File: src/rtl/oled_pkg.sv
// Shared SSD1306 command constants, display defaults and the frame streamer
// state encoding.
package oled_pkg;

  localparam int DEFAULT_WIDTH  = 128;
  localparam int DEFAULT_HEIGHT = 64;

  // Addressing commands used to frame each full-screen transfer.
  localparam logic [7:0] CMD_COL_ADDR  = 8'h21;
  localparam logic [7:0] CMD_PAGE_ADDR = 8'h22;

  // Power-up / init commands shared with the init sequencer.
  localparam logic [7:0] CMD_SET_MEM_MODE = 8'h20;
  localparam logic [7:0] CMD_SET_CONTRAST = 8'h81;
  localparam logic [7:0] CMD_CHARGE_PUMP  = 8'h8D;
  localparam logic [7:0] CMD_DISPLAY_OFF  = 8'hAE;
  localparam logic [7:0] CMD_DISPLAY_ON   = 8'hAF;

  localparam int CMD_SEQ_LEN = 6;

  typedef enum logic [2:0] {
    S_IDLE  = 3'd0,
    S_CMD   = 3'd1,
    S_FETCH = 3'd2,
    S_LOAD  = 3'd3,
    S_HOLD  = 3'd4,
    S_DONE  = 3'd5
  } streamer_state_t;

endpackage

File: src/rtl/oled_frame_streamer.sv
// Streams one full SSD1306 frame: a column/page address window followed by
// every framebuffer byte, page-major, over a valid/ready byte interface.
module oled_frame_streamer
  import oled_pkg::*;
#(
  parameter  int DISPLAY_WIDTH  = DEFAULT_WIDTH,
  parameter  int DISPLAY_HEIGHT = DEFAULT_HEIGHT,
  localparam int PAGES          = DISPLAY_HEIGHT / 8,
  localparam int FB_BYTES       = DISPLAY_WIDTH * PAGES,
  localparam int ADDR_W         = $clog2(FB_BYTES)
) (
  input  logic              clk,
  input  logic              rst,
  input  logic              start,
  output logic              busy,
  output logic              frame_done,
  output logic              fb_rd_en,
  output logic [ADDR_W-1:0] fb_rd_addr,
  input  logic [7:0]        fb_rd_data,
  output logic              out_valid,
  input  logic              out_ready,
  output logic [7:0]        out_byte,
  output logic              out_dc
);

  // Handshake: a byte transfers on a clk edge where out_valid && out_ready;
  // once raised, out_valid/out_byte/out_dc hold until that transfer happens.

  localparam logic [ADDR_W-1:0] LAST_ADDR = ADDR_W'(FB_BYTES - 1);
  localparam logic [2:0]        LAST_CMD  = 3'(CMD_SEQ_LEN - 1);

  streamer_state_t   state, state_next;
  logic [2:0]        cmd_idx;
  logic [ADDR_W-1:0] addr;
  logic              accept;

  function automatic logic [7:0] cmd_byte(input logic [2:0] idx);
    case (idx)
      3'd0:    cmd_byte = CMD_COL_ADDR;
      3'd1:    cmd_byte = 8'h00;
      3'd2:    cmd_byte = 8'(DISPLAY_WIDTH - 1);
      3'd3:    cmd_byte = CMD_PAGE_ADDR;
      3'd4:    cmd_byte = 8'h00;
      3'd5:    cmd_byte = 8'(PAGES - 1);
      default: cmd_byte = 8'h00;
    endcase
  endfunction

  always_ff @(posedge clk or posedge rst) begin
    if (rst) state <= S_IDLE;
    else     state <= state_next;
  end

  always_comb begin
    state_next = state;
    accept     = out_valid && out_ready;
    busy       = (state != S_IDLE);
    frame_done = (state == S_DONE);
    fb_rd_en   = (state == S_FETCH);
    fb_rd_addr = addr;
    case (state)
      S_IDLE:  if (start) state_next = S_CMD;
      S_CMD:   if (accept && cmd_idx == LAST_CMD) state_next = S_FETCH;
      S_FETCH: state_next = S_LOAD;
      S_LOAD:  state_next = S_HOLD;
      S_HOLD:  if (accept) state_next = (addr == LAST_ADDR) ? S_DONE : S_FETCH;
      S_DONE:  state_next = S_IDLE;
      default: state_next = S_IDLE;
    endcase
  end

  // The output byte is staged one state ahead so out_valid is already high
  // in the first CMD cycle and in every HOLD cycle.
  always_ff @(posedge clk or posedge rst) begin
    if (rst) begin
      cmd_idx   <= '0;
      addr      <= '0;
      out_valid <= 1'b0;
      out_byte  <= 8'h00;
      out_dc    <= 1'b0;
    end else begin
      case (state)
        S_IDLE: begin
          if (start) begin
            cmd_idx   <= '0;
            out_byte  <= cmd_byte(3'd0);
            out_dc    <= 1'b0;
            out_valid <= 1'b1;
          end
        end
        S_CMD: begin
          if (accept) begin
            if (cmd_idx == LAST_CMD) begin
              out_valid <= 1'b0;
              addr      <= '0;
            end else begin
              cmd_idx  <= cmd_idx + 3'd1;
              out_byte <= cmd_byte(cmd_idx + 3'd1);
            end
          end
        end
        S_LOAD: begin
          out_byte  <= fb_rd_data;
          out_dc    <= 1'b1;
          out_valid <= 1'b1;
        end
        S_HOLD: begin
          if (accept) begin
            out_valid <= 1'b0;
            // Terminal address leaves addr in place so the counter never wraps.
            if (addr != LAST_ADDR) addr <= addr + 1'b1;
          end
        end
        default: ;
      endcase
    end
  end

endmodule
File: config.mk
export PLATFORM = ihp-sg13g2
export DESIGN_NAME = oled_frame_streamer
export DESIGN_NICKNAME = d
export VERILOG_FILES = /design/src/rtl/oled_pkg.sv /design/src/rtl/oled_frame_streamer.sv
export SDC_FILE = /design/constraint.sdc
export NUM_CORES = 1
export LEC_CHECK = 0
export ABC_CLOCK_PERIOD_IN_PS = 1700
export BUFFER_PORTS_ARGS = -buffer_cell sg13g2_buf_2
export CORE_MARGIN = 20
export CORE_UTILIZATION = 40
export CTS_CLUSTER_SIZE = 5
export DETAILED_ROUTE_END_ITERATION = 12
export PLACE_DENSITY = 0.65
export SLEW_MARGIN = 20
export SYNTH_ARGS = -nofsm -noshare
export SYNTH_HDL_FRONTEND = slang
export SYNTH_SLANG_ARGS = --single-unit
File: constraint.sdc
create_clock -name clk -period 1.7 [get_ports clk]
set_input_delay 0.255 -clock clk [delete_from_list [all_inputs] [get_ports clk]]
set_output_delay 0.255 -clock clk [all_outputs]
set_load 0.05 [all_outputs]
==> results of run 1 <==
-- synthesized netlist by cell type, types with 2 or more instances --
cell type	instances
sg13g2_nand3_1	10
sg13g2_or2_1	2
sg13g2_inv_1	12
sg13g2_a21oi_1	16
sg13g2_mux2_1	2
sg13g2_nor2b_1	2
sg13g2_dfrbpq_1	26
sg13g2_nand2_1	19
sg13g2_nand2b_1	11
sg13g2_buf_1	3
sg13g2_nor2_1	10
sg13g2_a22oi_1	2
sg13g2_and4_1	3
sg13g2_nand4_1	2
sg13g2_buf_8	3
sg13g2_nor3_1	10
sg13g2_and2_1	5
sg13g2_o21ai_1	15
sg13g2_nor4_1	6
sg13g2_a21o_1	11
-- power by group through the flow --
stage | Combinational [mW] | Clock [mW] | Sequential, mW
after global placement | 0.929 | 0 | 1.20
after global routing | 1.02 | 0.273 | 1.20
after detailed placement | 0.937 | 0 | 1.20
after CTS | 0.943 | 0.255 | 1.18
final | 0.937 | 0.246 | 1.18
after floorplan | 0.574 | 0 | 1.37
-- stage by stage --
step / std cells / worst slack [ps] / hold slack, ps / power (mW)
global placement: 217 / 385.3 / 291.4 / 2.128
CTS: 224 / 366.5 / 223.1 / 2.383
global route: 224 / 264.7 / 224.3 / 2.494
detailed placement: 217 / 376.6 / 293.2 / 2.134
floorplan: 179 / 433.7 / 338.7 / 1.944
finish: 224 / 361.7 / 229.3 / 2.367
-- metal layers --
layer	GRT usage, %	vias to the layer above	wire [µm]	share of wire [%]
Metal1	-	727	-	-
Metal4	0	0	66	1.3
Metal2	11.77	610	2803	53
Metal3	8.106	24	2376	45
Metal5	0	-	0	0
-- worst paths after layout --
path | to | depth (start not counted) | slack (ps) | from
worst min-delay path | out_byte[7]$_DFFE_PP0P_ | 3 | 230 | fb_rd_data[7]
worst max register to register | fb_rd_addr[3]$_DFFE_PP0P_ | 6 | 360 | cmd_idx[0]$_DFFE_PP0P_
max in group asynchronous | state[2]$_DFFE_PP0P_ | 3 | 1010 | rst
worst max-delay path | fb_rd_addr[3]$_DFFE_PP0P_ | 6 | 360 | cmd_idx[0]$_DFFE_PP0P_
min in group asynchronous | fb_rd_addr[2]$_DFFE_PP0P_ | 2 | 390 | rst
worst min register to register | out_byte[7]$_DFFE_PP0P_ | 2 | 300 | out_byte[7]$_DFFE_PP0P_
-- final cells by class --
| cell class | count | area [µm²] | area share, % |
|---|---|---|---|
| Clock inverter | 2 | 10.89 | 0.3525 |
| Multi-Input combinational cell | 132 | 1263 | 40.89 |
| Sequential cell | 26 | 1274 | 41.25 |
| Inverter | 13 | 72.58 | 2.350 |
| Clock buffer | 5 | 72.58 | 2.350 |
| Timing Repair Buffer | 46 | 395.5 | 12.81 |
-- registers in the layout, summed over array words and instances, names as in the netlist --
register and count:
state 3, fb_rd_addr 10, out_dc 1, out_valid 1, cmd_idx 3, out_byte 8
-- kinds of logic after synthesis --
family,count (synthesis),synth area share [%]
buf+inv,21,6.924
xor+xnor,2,1.065
compound gates,45,16.78
flops,26,46.74
simple gates,83,27.16
mux,2,1.332
-- worst max-delay path: stages, from the launching register on --
cell	delay [ps]
sg13g2_dfrbpq_1	270
sg13g2_nand3b_1	240
sg13g2_or2_1	170
sg13g2_a221oi_1	190
sg13g2_buf_1	160
sg13g2_a21oi_1	80
sg13g2_a21o_1	110
==> impl_metrics.py, run 1 <==
metrics = {
    "power": {
        "vdd.ir_drop.worst_uv": 11560,
        "power.density_cell_area_nw_per_um2": 766.6,
        "power.static_leakage_nw": 222.4,
        "power.combinational.fraction_pct": 39.6,
        "net_switching_power_figure_mw": 0.8428,
        "pwr-share-clk_pct": 10.4,
        "sequential_power_share_pct": 50.0,
        "p_int_mw": 1.524,
        "switching_share_pct": 35.60,
    },
    "detailed_routing": {
        "drt_first_iter_violations": 75,
        "wl_um": 5246,
        "drc": 0,
        "count_of_tritonroute_iterations_in_the_first_routing_pass": 4,
        "vias_per_cell": 6.076,
        "num_vias": 1361,
        "drt_wl_cell_um": 23.42,
        "ant_nets": 0,
    },
    "critical_path": {
        "critPathCaptureType": "flop",
        "timing_worst_setup_path_type": "flop to flop",
        "largest_fanout_on_the_critical_path": 8,
        "timing.critical_path.from_type": "flop",
        "timing.critical_path.required_ps": 1790,
        "cp.arrival_ps": 1420,
    },
    "placement": {
        "globalplace.congestion": 0.4972,
        "hpwl_um": 4111,
        "dpl-instance-area_um2": 3005,
        "place.port_buffers": 34,
    },
    "floorplan": {
        "die-area_um2": 15020,
        "io_pins": 35,
        "initial_utilization_pct": 41.83,
        "n_tap_cell": 0,
        "die_w_um": 122.5,
        "std_cell_rows": 21,
        "die_h_um": 122.5,
        "design.core.area_um2": 6516,
    },
    "synth": {
        "netlist-cell-type-count": 29,
        "sequential_cell_area_fraction_in_the_yosys_report_pct": 46.74,
        "postSynthAreaPerCell_um2": 15.22,
        "yosysWarningCount": 1,
        "post_synth_inst_count": 179,
        "yosysTopAreaCell": "sg13g2_dfrbpq_1",
        "flop_and_latch_count_out_of_synthesis": 26,
        "post_synth_main_area_contributors": "sg13g2_dfrbpq_1, sg13g2_a21oi_1, sg13g2_a21o_1, sg13g2_nand2_1, sg13g2_o21ai_1",
        "share_of_the_synthesized_area_in_the_top_cell_type_pct": 46.74,
        "postSynthNetCount": 191,
        "combined_area_of_all_synthesized_cells_um2": 2725,
        "synthFlopType": "sg13g2_dfrbpq_1",
    },
    "clock_tree": {
        "cts_max_path_buffers": 2,
        "clock_tree_from_tritoncts": "done",
        "cts_sinks": 26,
        "cts.htree.levels": 2,
        "cts.repair_timing.setup_buffer_count": 0,
        "tritoncts.num_buffers": 5,
        "postCtsHoldBufs": 0,
        "root_buffer": "sg13g2_buf_4",
        "post_cts_resize_count": 0,
        "worst_skew_pair.late_latency_ps": 200,
        "clk_transition_reported_paths_ps": 50,
    },
    "global_route": {
        "global_route_wire_length_before_repair_um": 8510,
        "via_count_of_the_first_global_routing_pass": 1421,
        "grt_max_degree": 9,
        "antenna_violations_before_repair": 0,
        "grt_usage_pct": 4.861,
        "grt.overflow.total": 0,
    },
    "outcome": {
        "status": "finished clean",
    },
    "layout": {
        "design_area_um2": 3088,
        "design.final.nets": 236,
        "area_delta_synth_final_pct": 13.32,
        "final_common_cell": "sg13g2_buf_2",
        "num-fill-cells": 421,
        "final_cell_mix": "sg13g2_buf_2, sg13g2_dfrbpq_1, sg13g2_nand2_1",
        "antennaDiodeCount": 0,
        "finish.utilization_pct": 47.40,
        "layout-drive-gt1-share_pct": 18.30,
    },
    "sta": {
        "fmax_ghz": 0.7472,
        "final_max_slew_viol_count": 0,
        "timing.clock.skew_ps": 5.315,
        "worst_slew_pin_slew_ps": 332.9,
        "timing.max_slew.rel_slack_pct": 86.72,
        "timing_hold_violations_final": 0,
        "grt_setup_unrepaired": "false",
        "min_period_over_period_pct": 78.72,
        "final_setup_tns_ps": 0,
        "drv_fanout": 0,
        "report.final.setup_viol": 0,
        "final_period_minus_worst_setup_slack_ps": 1338,
    },
    "flow_run": {
        "cap_violations": 0,
    },
    "worst_hold_path": {
        "hp-class": "input port to flop",
    },
}
No activity file was read; power rests on OpenSTA's default activity.
==> run 2, diff against run 1 <==
--- a/config.mk
+++ b/config.mk
@@ -5,7 +5,8 @@
 export SDC_FILE = /design/constraint.sdc
 export NUM_CORES = 1
 export LEC_CHECK = 0
-export ABC_CLOCK_PERIOD_IN_PS = 1700
+export ABC_AREA = 1
+export ABC_CLOCK_PERIOD_IN_PS = 1380
 export BUFFER_PORTS_ARGS = -buffer_cell sg13g2_buf_2
 export CORE_MARGIN = 20
 export CORE_UTILIZATION = 40
==> constraint.sdc (replaced) <==
create_clock -name clk -period 1.38 [get_ports clk]
set_input_delay 0.207 -clock clk [delete_from_list [all_inputs] [get_ports clk]]
set_output_delay 0.207 -clock clk [all_outputs]
set_load 0.05 [all_outputs]
==> impl_metrics.py, run 2 <==
metrics = {
    "critical_path": {
        "critical_path.cell_chain": "inv_1 -> nand2_2 -> nor2_2 -> buf_1 -> inv_1 -> nor3_1 -> nand2_1 -> and2_1 -> a21oi_1",
        "worst-r2r-cell-count": 9,
        "worst_path_top_cell_family_by_delay": "simple AND/OR/NAND/NOR gates",
        "crit_slowest_cell": "sg13g2_dfrbpq_1",
        "slowest_delay_ps": 230,
        "timing_worst_setup_path_type": "flop to flop",
        "timing.critical_path.mode_cell": "sg13g2_inv_1",
        "cp.arrival_ps": 1340,
        "critPathBufInv": 3,
        "largest_fanout_on_the_critical_path": 5,
        "timing.critical_path.required_ps": 1450,
        "critPathCaptureType": "flop",
        "cp_num_cells": 9,
        "timing.critical_path.from_type": "flop",
    },
    "detailed_routing": {
        "ant_nets": 0,
        "drc": 0,
        "drt_first_iter_violations": 79,
        "drt_wl_cell_um": 20.55,
        "num_vias": 1375,
        "vias_per_cell": 5.567,
        "count_of_tritonroute_iterations_in_the_first_routing_pass": 4,
        "wl_um": 5077,
    },
    "power": {
        "p_int_mw": 1.893,
        "sequential_power_share_pct": 48.8,
        "power_after_layout_mw": 2.982,
        "power.combinational.fraction_pct": 41.3,
        "power.static_leakage_nw": 193.7,
        "pwr-share-clk_pct": 9.9,
        "switching_share_pct": 36.52,
        "net_switching_power_figure_mw": 1.089,
        "power.density_cell_area_nw_per_um2": 946.8,
        "vdd.ir_drop.worst_uv": 8006,
    },
    "synth": {
        "postSynthAreaPerCell_um2": 14.11,
        "yosysWarningCount": 1,
        "postSynthNetCount": 196,
        "flop_and_latch_count_out_of_synthesis": 26,
        "post_synth_inst_count": 184,
        "netlist-cell-type-count": 23,
        "yosysTopAreaCell": "sg13g2_dfrbpq_1",
        "sequential_cell_area_fraction_in_the_yosys_report_pct": 49.06,
        "synthFlopType": "sg13g2_dfrbpq_1",
        "netlist_top_cells_count": "sg13g2_nand2_1, sg13g2_nor2_1, sg13g2_dfrbpq_1",
        "combined_area_of_all_synthesized_cells_um2": 2596,
        "post_synth_main_area_contributors": "sg13g2_dfrbpq_1, sg13g2_nand2_1, sg13g2_nor2_1, sg13g2_nand3_1, sg13g2_a21oi_1",
        "synth.most_common_cell": "sg13g2_nand2_1",
        "share_of_the_synthesized_area_in_the_top_cell_type_pct": 49.06,
    },
    "placement": {
        "globalplace.congestion": 0.4661,
        "dpl-instance-area_um2": 2999,
        "pre_cts_slack_ps": 29.00,
        "hpwl_um": 4053,
        "place.port_buffers": 34,
    },
    "sta": {
        "report.final.setup_viol": 0,
        "fmax_ghz": 0.7902,
        "timing_hold_violations_final": 0,
        "worst_path_setup_slack_after_routing_ps": 114.5,
        "timing.clock.skew_ps": 4.057,
        "final_max_slew_viol_count": 0,
        "hold-worst-slack_ps": 184.5,
        "drv_fanout": 0,
        "worst_slew_pin_slew_ps": 318.6,
        "timing.max_slew.rel_slack_pct": 87.29,
        "final_period_minus_worst_setup_slack_ps": 1265,
        "min_period_over_period_pct": 91.70,
    },
    "worst_hold_path": {
        "timing.hold.worst_path_depth": 3,
        "hp-class": "input port to flop",
    },
    "floorplan": {
        "die_h_um": 120.6,
        "die_w_um": 120.6,
        "n_tap_cell": 0,
        "std_cell_rows": 20,
        "die-area_um2": 14540,
        "initial_utilization_pct": 42.84,
        "io_pins": 35,
        "design.core.area_um2": 6060,
    },
    "clock_tree": {
        "clk_transition_reported_paths_ps": 50,
        "root_buffer": "sg13g2_buf_4",
        "cts_sinks": 26,
        "cts_max_path_buffers": 2,
        "clock_tree_from_tritoncts": "done",
        "cts.htree.levels": 2,
        "postCtsHoldBufs": 0,
        "worst_skew_pair.late_latency_ps": 190,
        "tritoncts.num_buffers": 5,
    },
    "global_route": {
        "grt_max_degree": 9,
        "grt.overflow.total": 0,
        "global_route_wire_length_before_repair_um": 8179,
        "antenna_violations_before_repair": 0,
        "grt_usage_pct": 5.055,
        "via_count_of_the_first_global_routing_pass": 1420,
    },
    "flow_run": {
        "cap_violations": 0,
    },
    "layout": {
        "design.final.nets": 259,
        "flip_flop_count_of_the_largest_register_all_copies_and_words_added": 10,
        "design_area_um2": 3150,
        "final_cell_mix": "sg13g2_buf_2, sg13g2_nand2_1, sg13g2_nor2_1",
        "area_delta_synth_final_pct": 21.31,
        "layout-drive-gt1-share_pct": 21.86,
        "finish.utilization_pct": 51.98,
        "antennaDiodeCount": 0,
        "final_common_cell": "sg13g2_buf_2",
    },
    "outcome": {
        "status": "finished clean",
    },
}
==> run 2: cell count changes in the layout (fill, tap and decap cells not counted), moves of 4 or more <==
cell,change
sg13g2_nand2_1,+14
sg13g2_nand3_1,+6
sg13g2_nor4_1,-6
sg13g2_dfrbpq_2,+4
sg13g2_dfrbpq_1,-4
sg13g2_nor2_1,+18
sg13g2_buf_1,+10
sg13g2_o21ai_1,-8
sg13g2_nand2_2,+4
sg13g2_nand2b_1,-9
sg13g2_a21o_1,-10
sg13g2_inv_1,+10
==> run 2: worst paths after layout <==
kind                                         startpoint                 endpoint  slack, ps
worst max-delay path               state[2]$_DFFE_PP0P_  out_byte[5]$_DFFE_PP0P_        110
worst max register to register     state[2]$_DFFE_PP0P_  out_byte[5]$_DFFE_PP0P_        110
max in group asynchronous                           rst   cmd_idx[1]$_DFFE_PP0P_        770
worst min-delay path                      fb_rd_data[7]  out_byte[7]$_DFFE_PP0P_        180
min in group asynchronous                           rst  out_byte[4]$_DFFE_PP0P_        310
worst min register to register  out_byte[7]$_DFFE_PP0P_  out_byte[7]$_DFFE_PP0P_        310
==> run 2: cells by family (layout without fill, tap and decap cells) <==
kind of cell / Yosys count / in the layout / share of synthesized area, %
AND/OR/NAND/NOR: 106 / 106 / 34.38
flip-flops: 26 / 26 / 49.06
AO/OA/AOI/OAI: 26 / 26 / 9.430
buffers and inverters: 25 / 88 / 6.429
multiplexers: 1 / 1 / 0.6988
==> run 2: what timing repair did <==
item                       4_1_cts  5_1_grt
hold endpoints to repair         0        0
setup buffers                    0        8
setup endpoints to repair        0       11
resized for setup                0        5
==> run 2: final cells by class <==
class / instances / area (µm²)
Clock buffer: 5 / 72.58
Inverter: 22 / 119.8
Timing Repair Buffer: 59 / 509.8
Clock inverter: 2 / 10.89
Sequential cell: 26 / 1281
Fill cell: 368 / 2910
Multi-Input combinational cell: 133 / 1156
==> run 2: through the flow <==
| step | setup TNS (ps) | instances |
|---|---|---|
| 3_5_place_dp | 0 | 232 |
| 6_report | 0 | 247 |
| 5_1_grt | -0.08560 | 247 |
| 2_1_floorplan | 0 | 184 |
| 4_1_cts | 0 | 239 |
| 3_3_place_gp | 0 | 232 |
==> run 2: power groups by stage <==
stage,Clock (mW),Combinational [mW],Sequential [mW]
after floorplan,0,0.625,1.69
after global placement,0,1.21,1.46
after detailed placement,0,1.21,1.47
after CTS,0.305,1.21,1.46
after global routing,0.335,1.35,1.47
final,0.295,1.23,1.45
==> run 2: layer usage <==
layer,wire [µm],global-route usage (%),up-vias
Metal1,-,-,748
Metal2,2849,12.87,600
Metal3,2155,7.961,27
Metal4,73,0,0
Metal5,0,0,-
==> run 2: worst min-delay path, delay by kind of cell <==
kind / cells / cell delay (ps)
AO/OA/AOI/OAI: 1 / 40
buffers and inverters: 1 / 60
AND/OR/NAND/NOR: 1 / 40
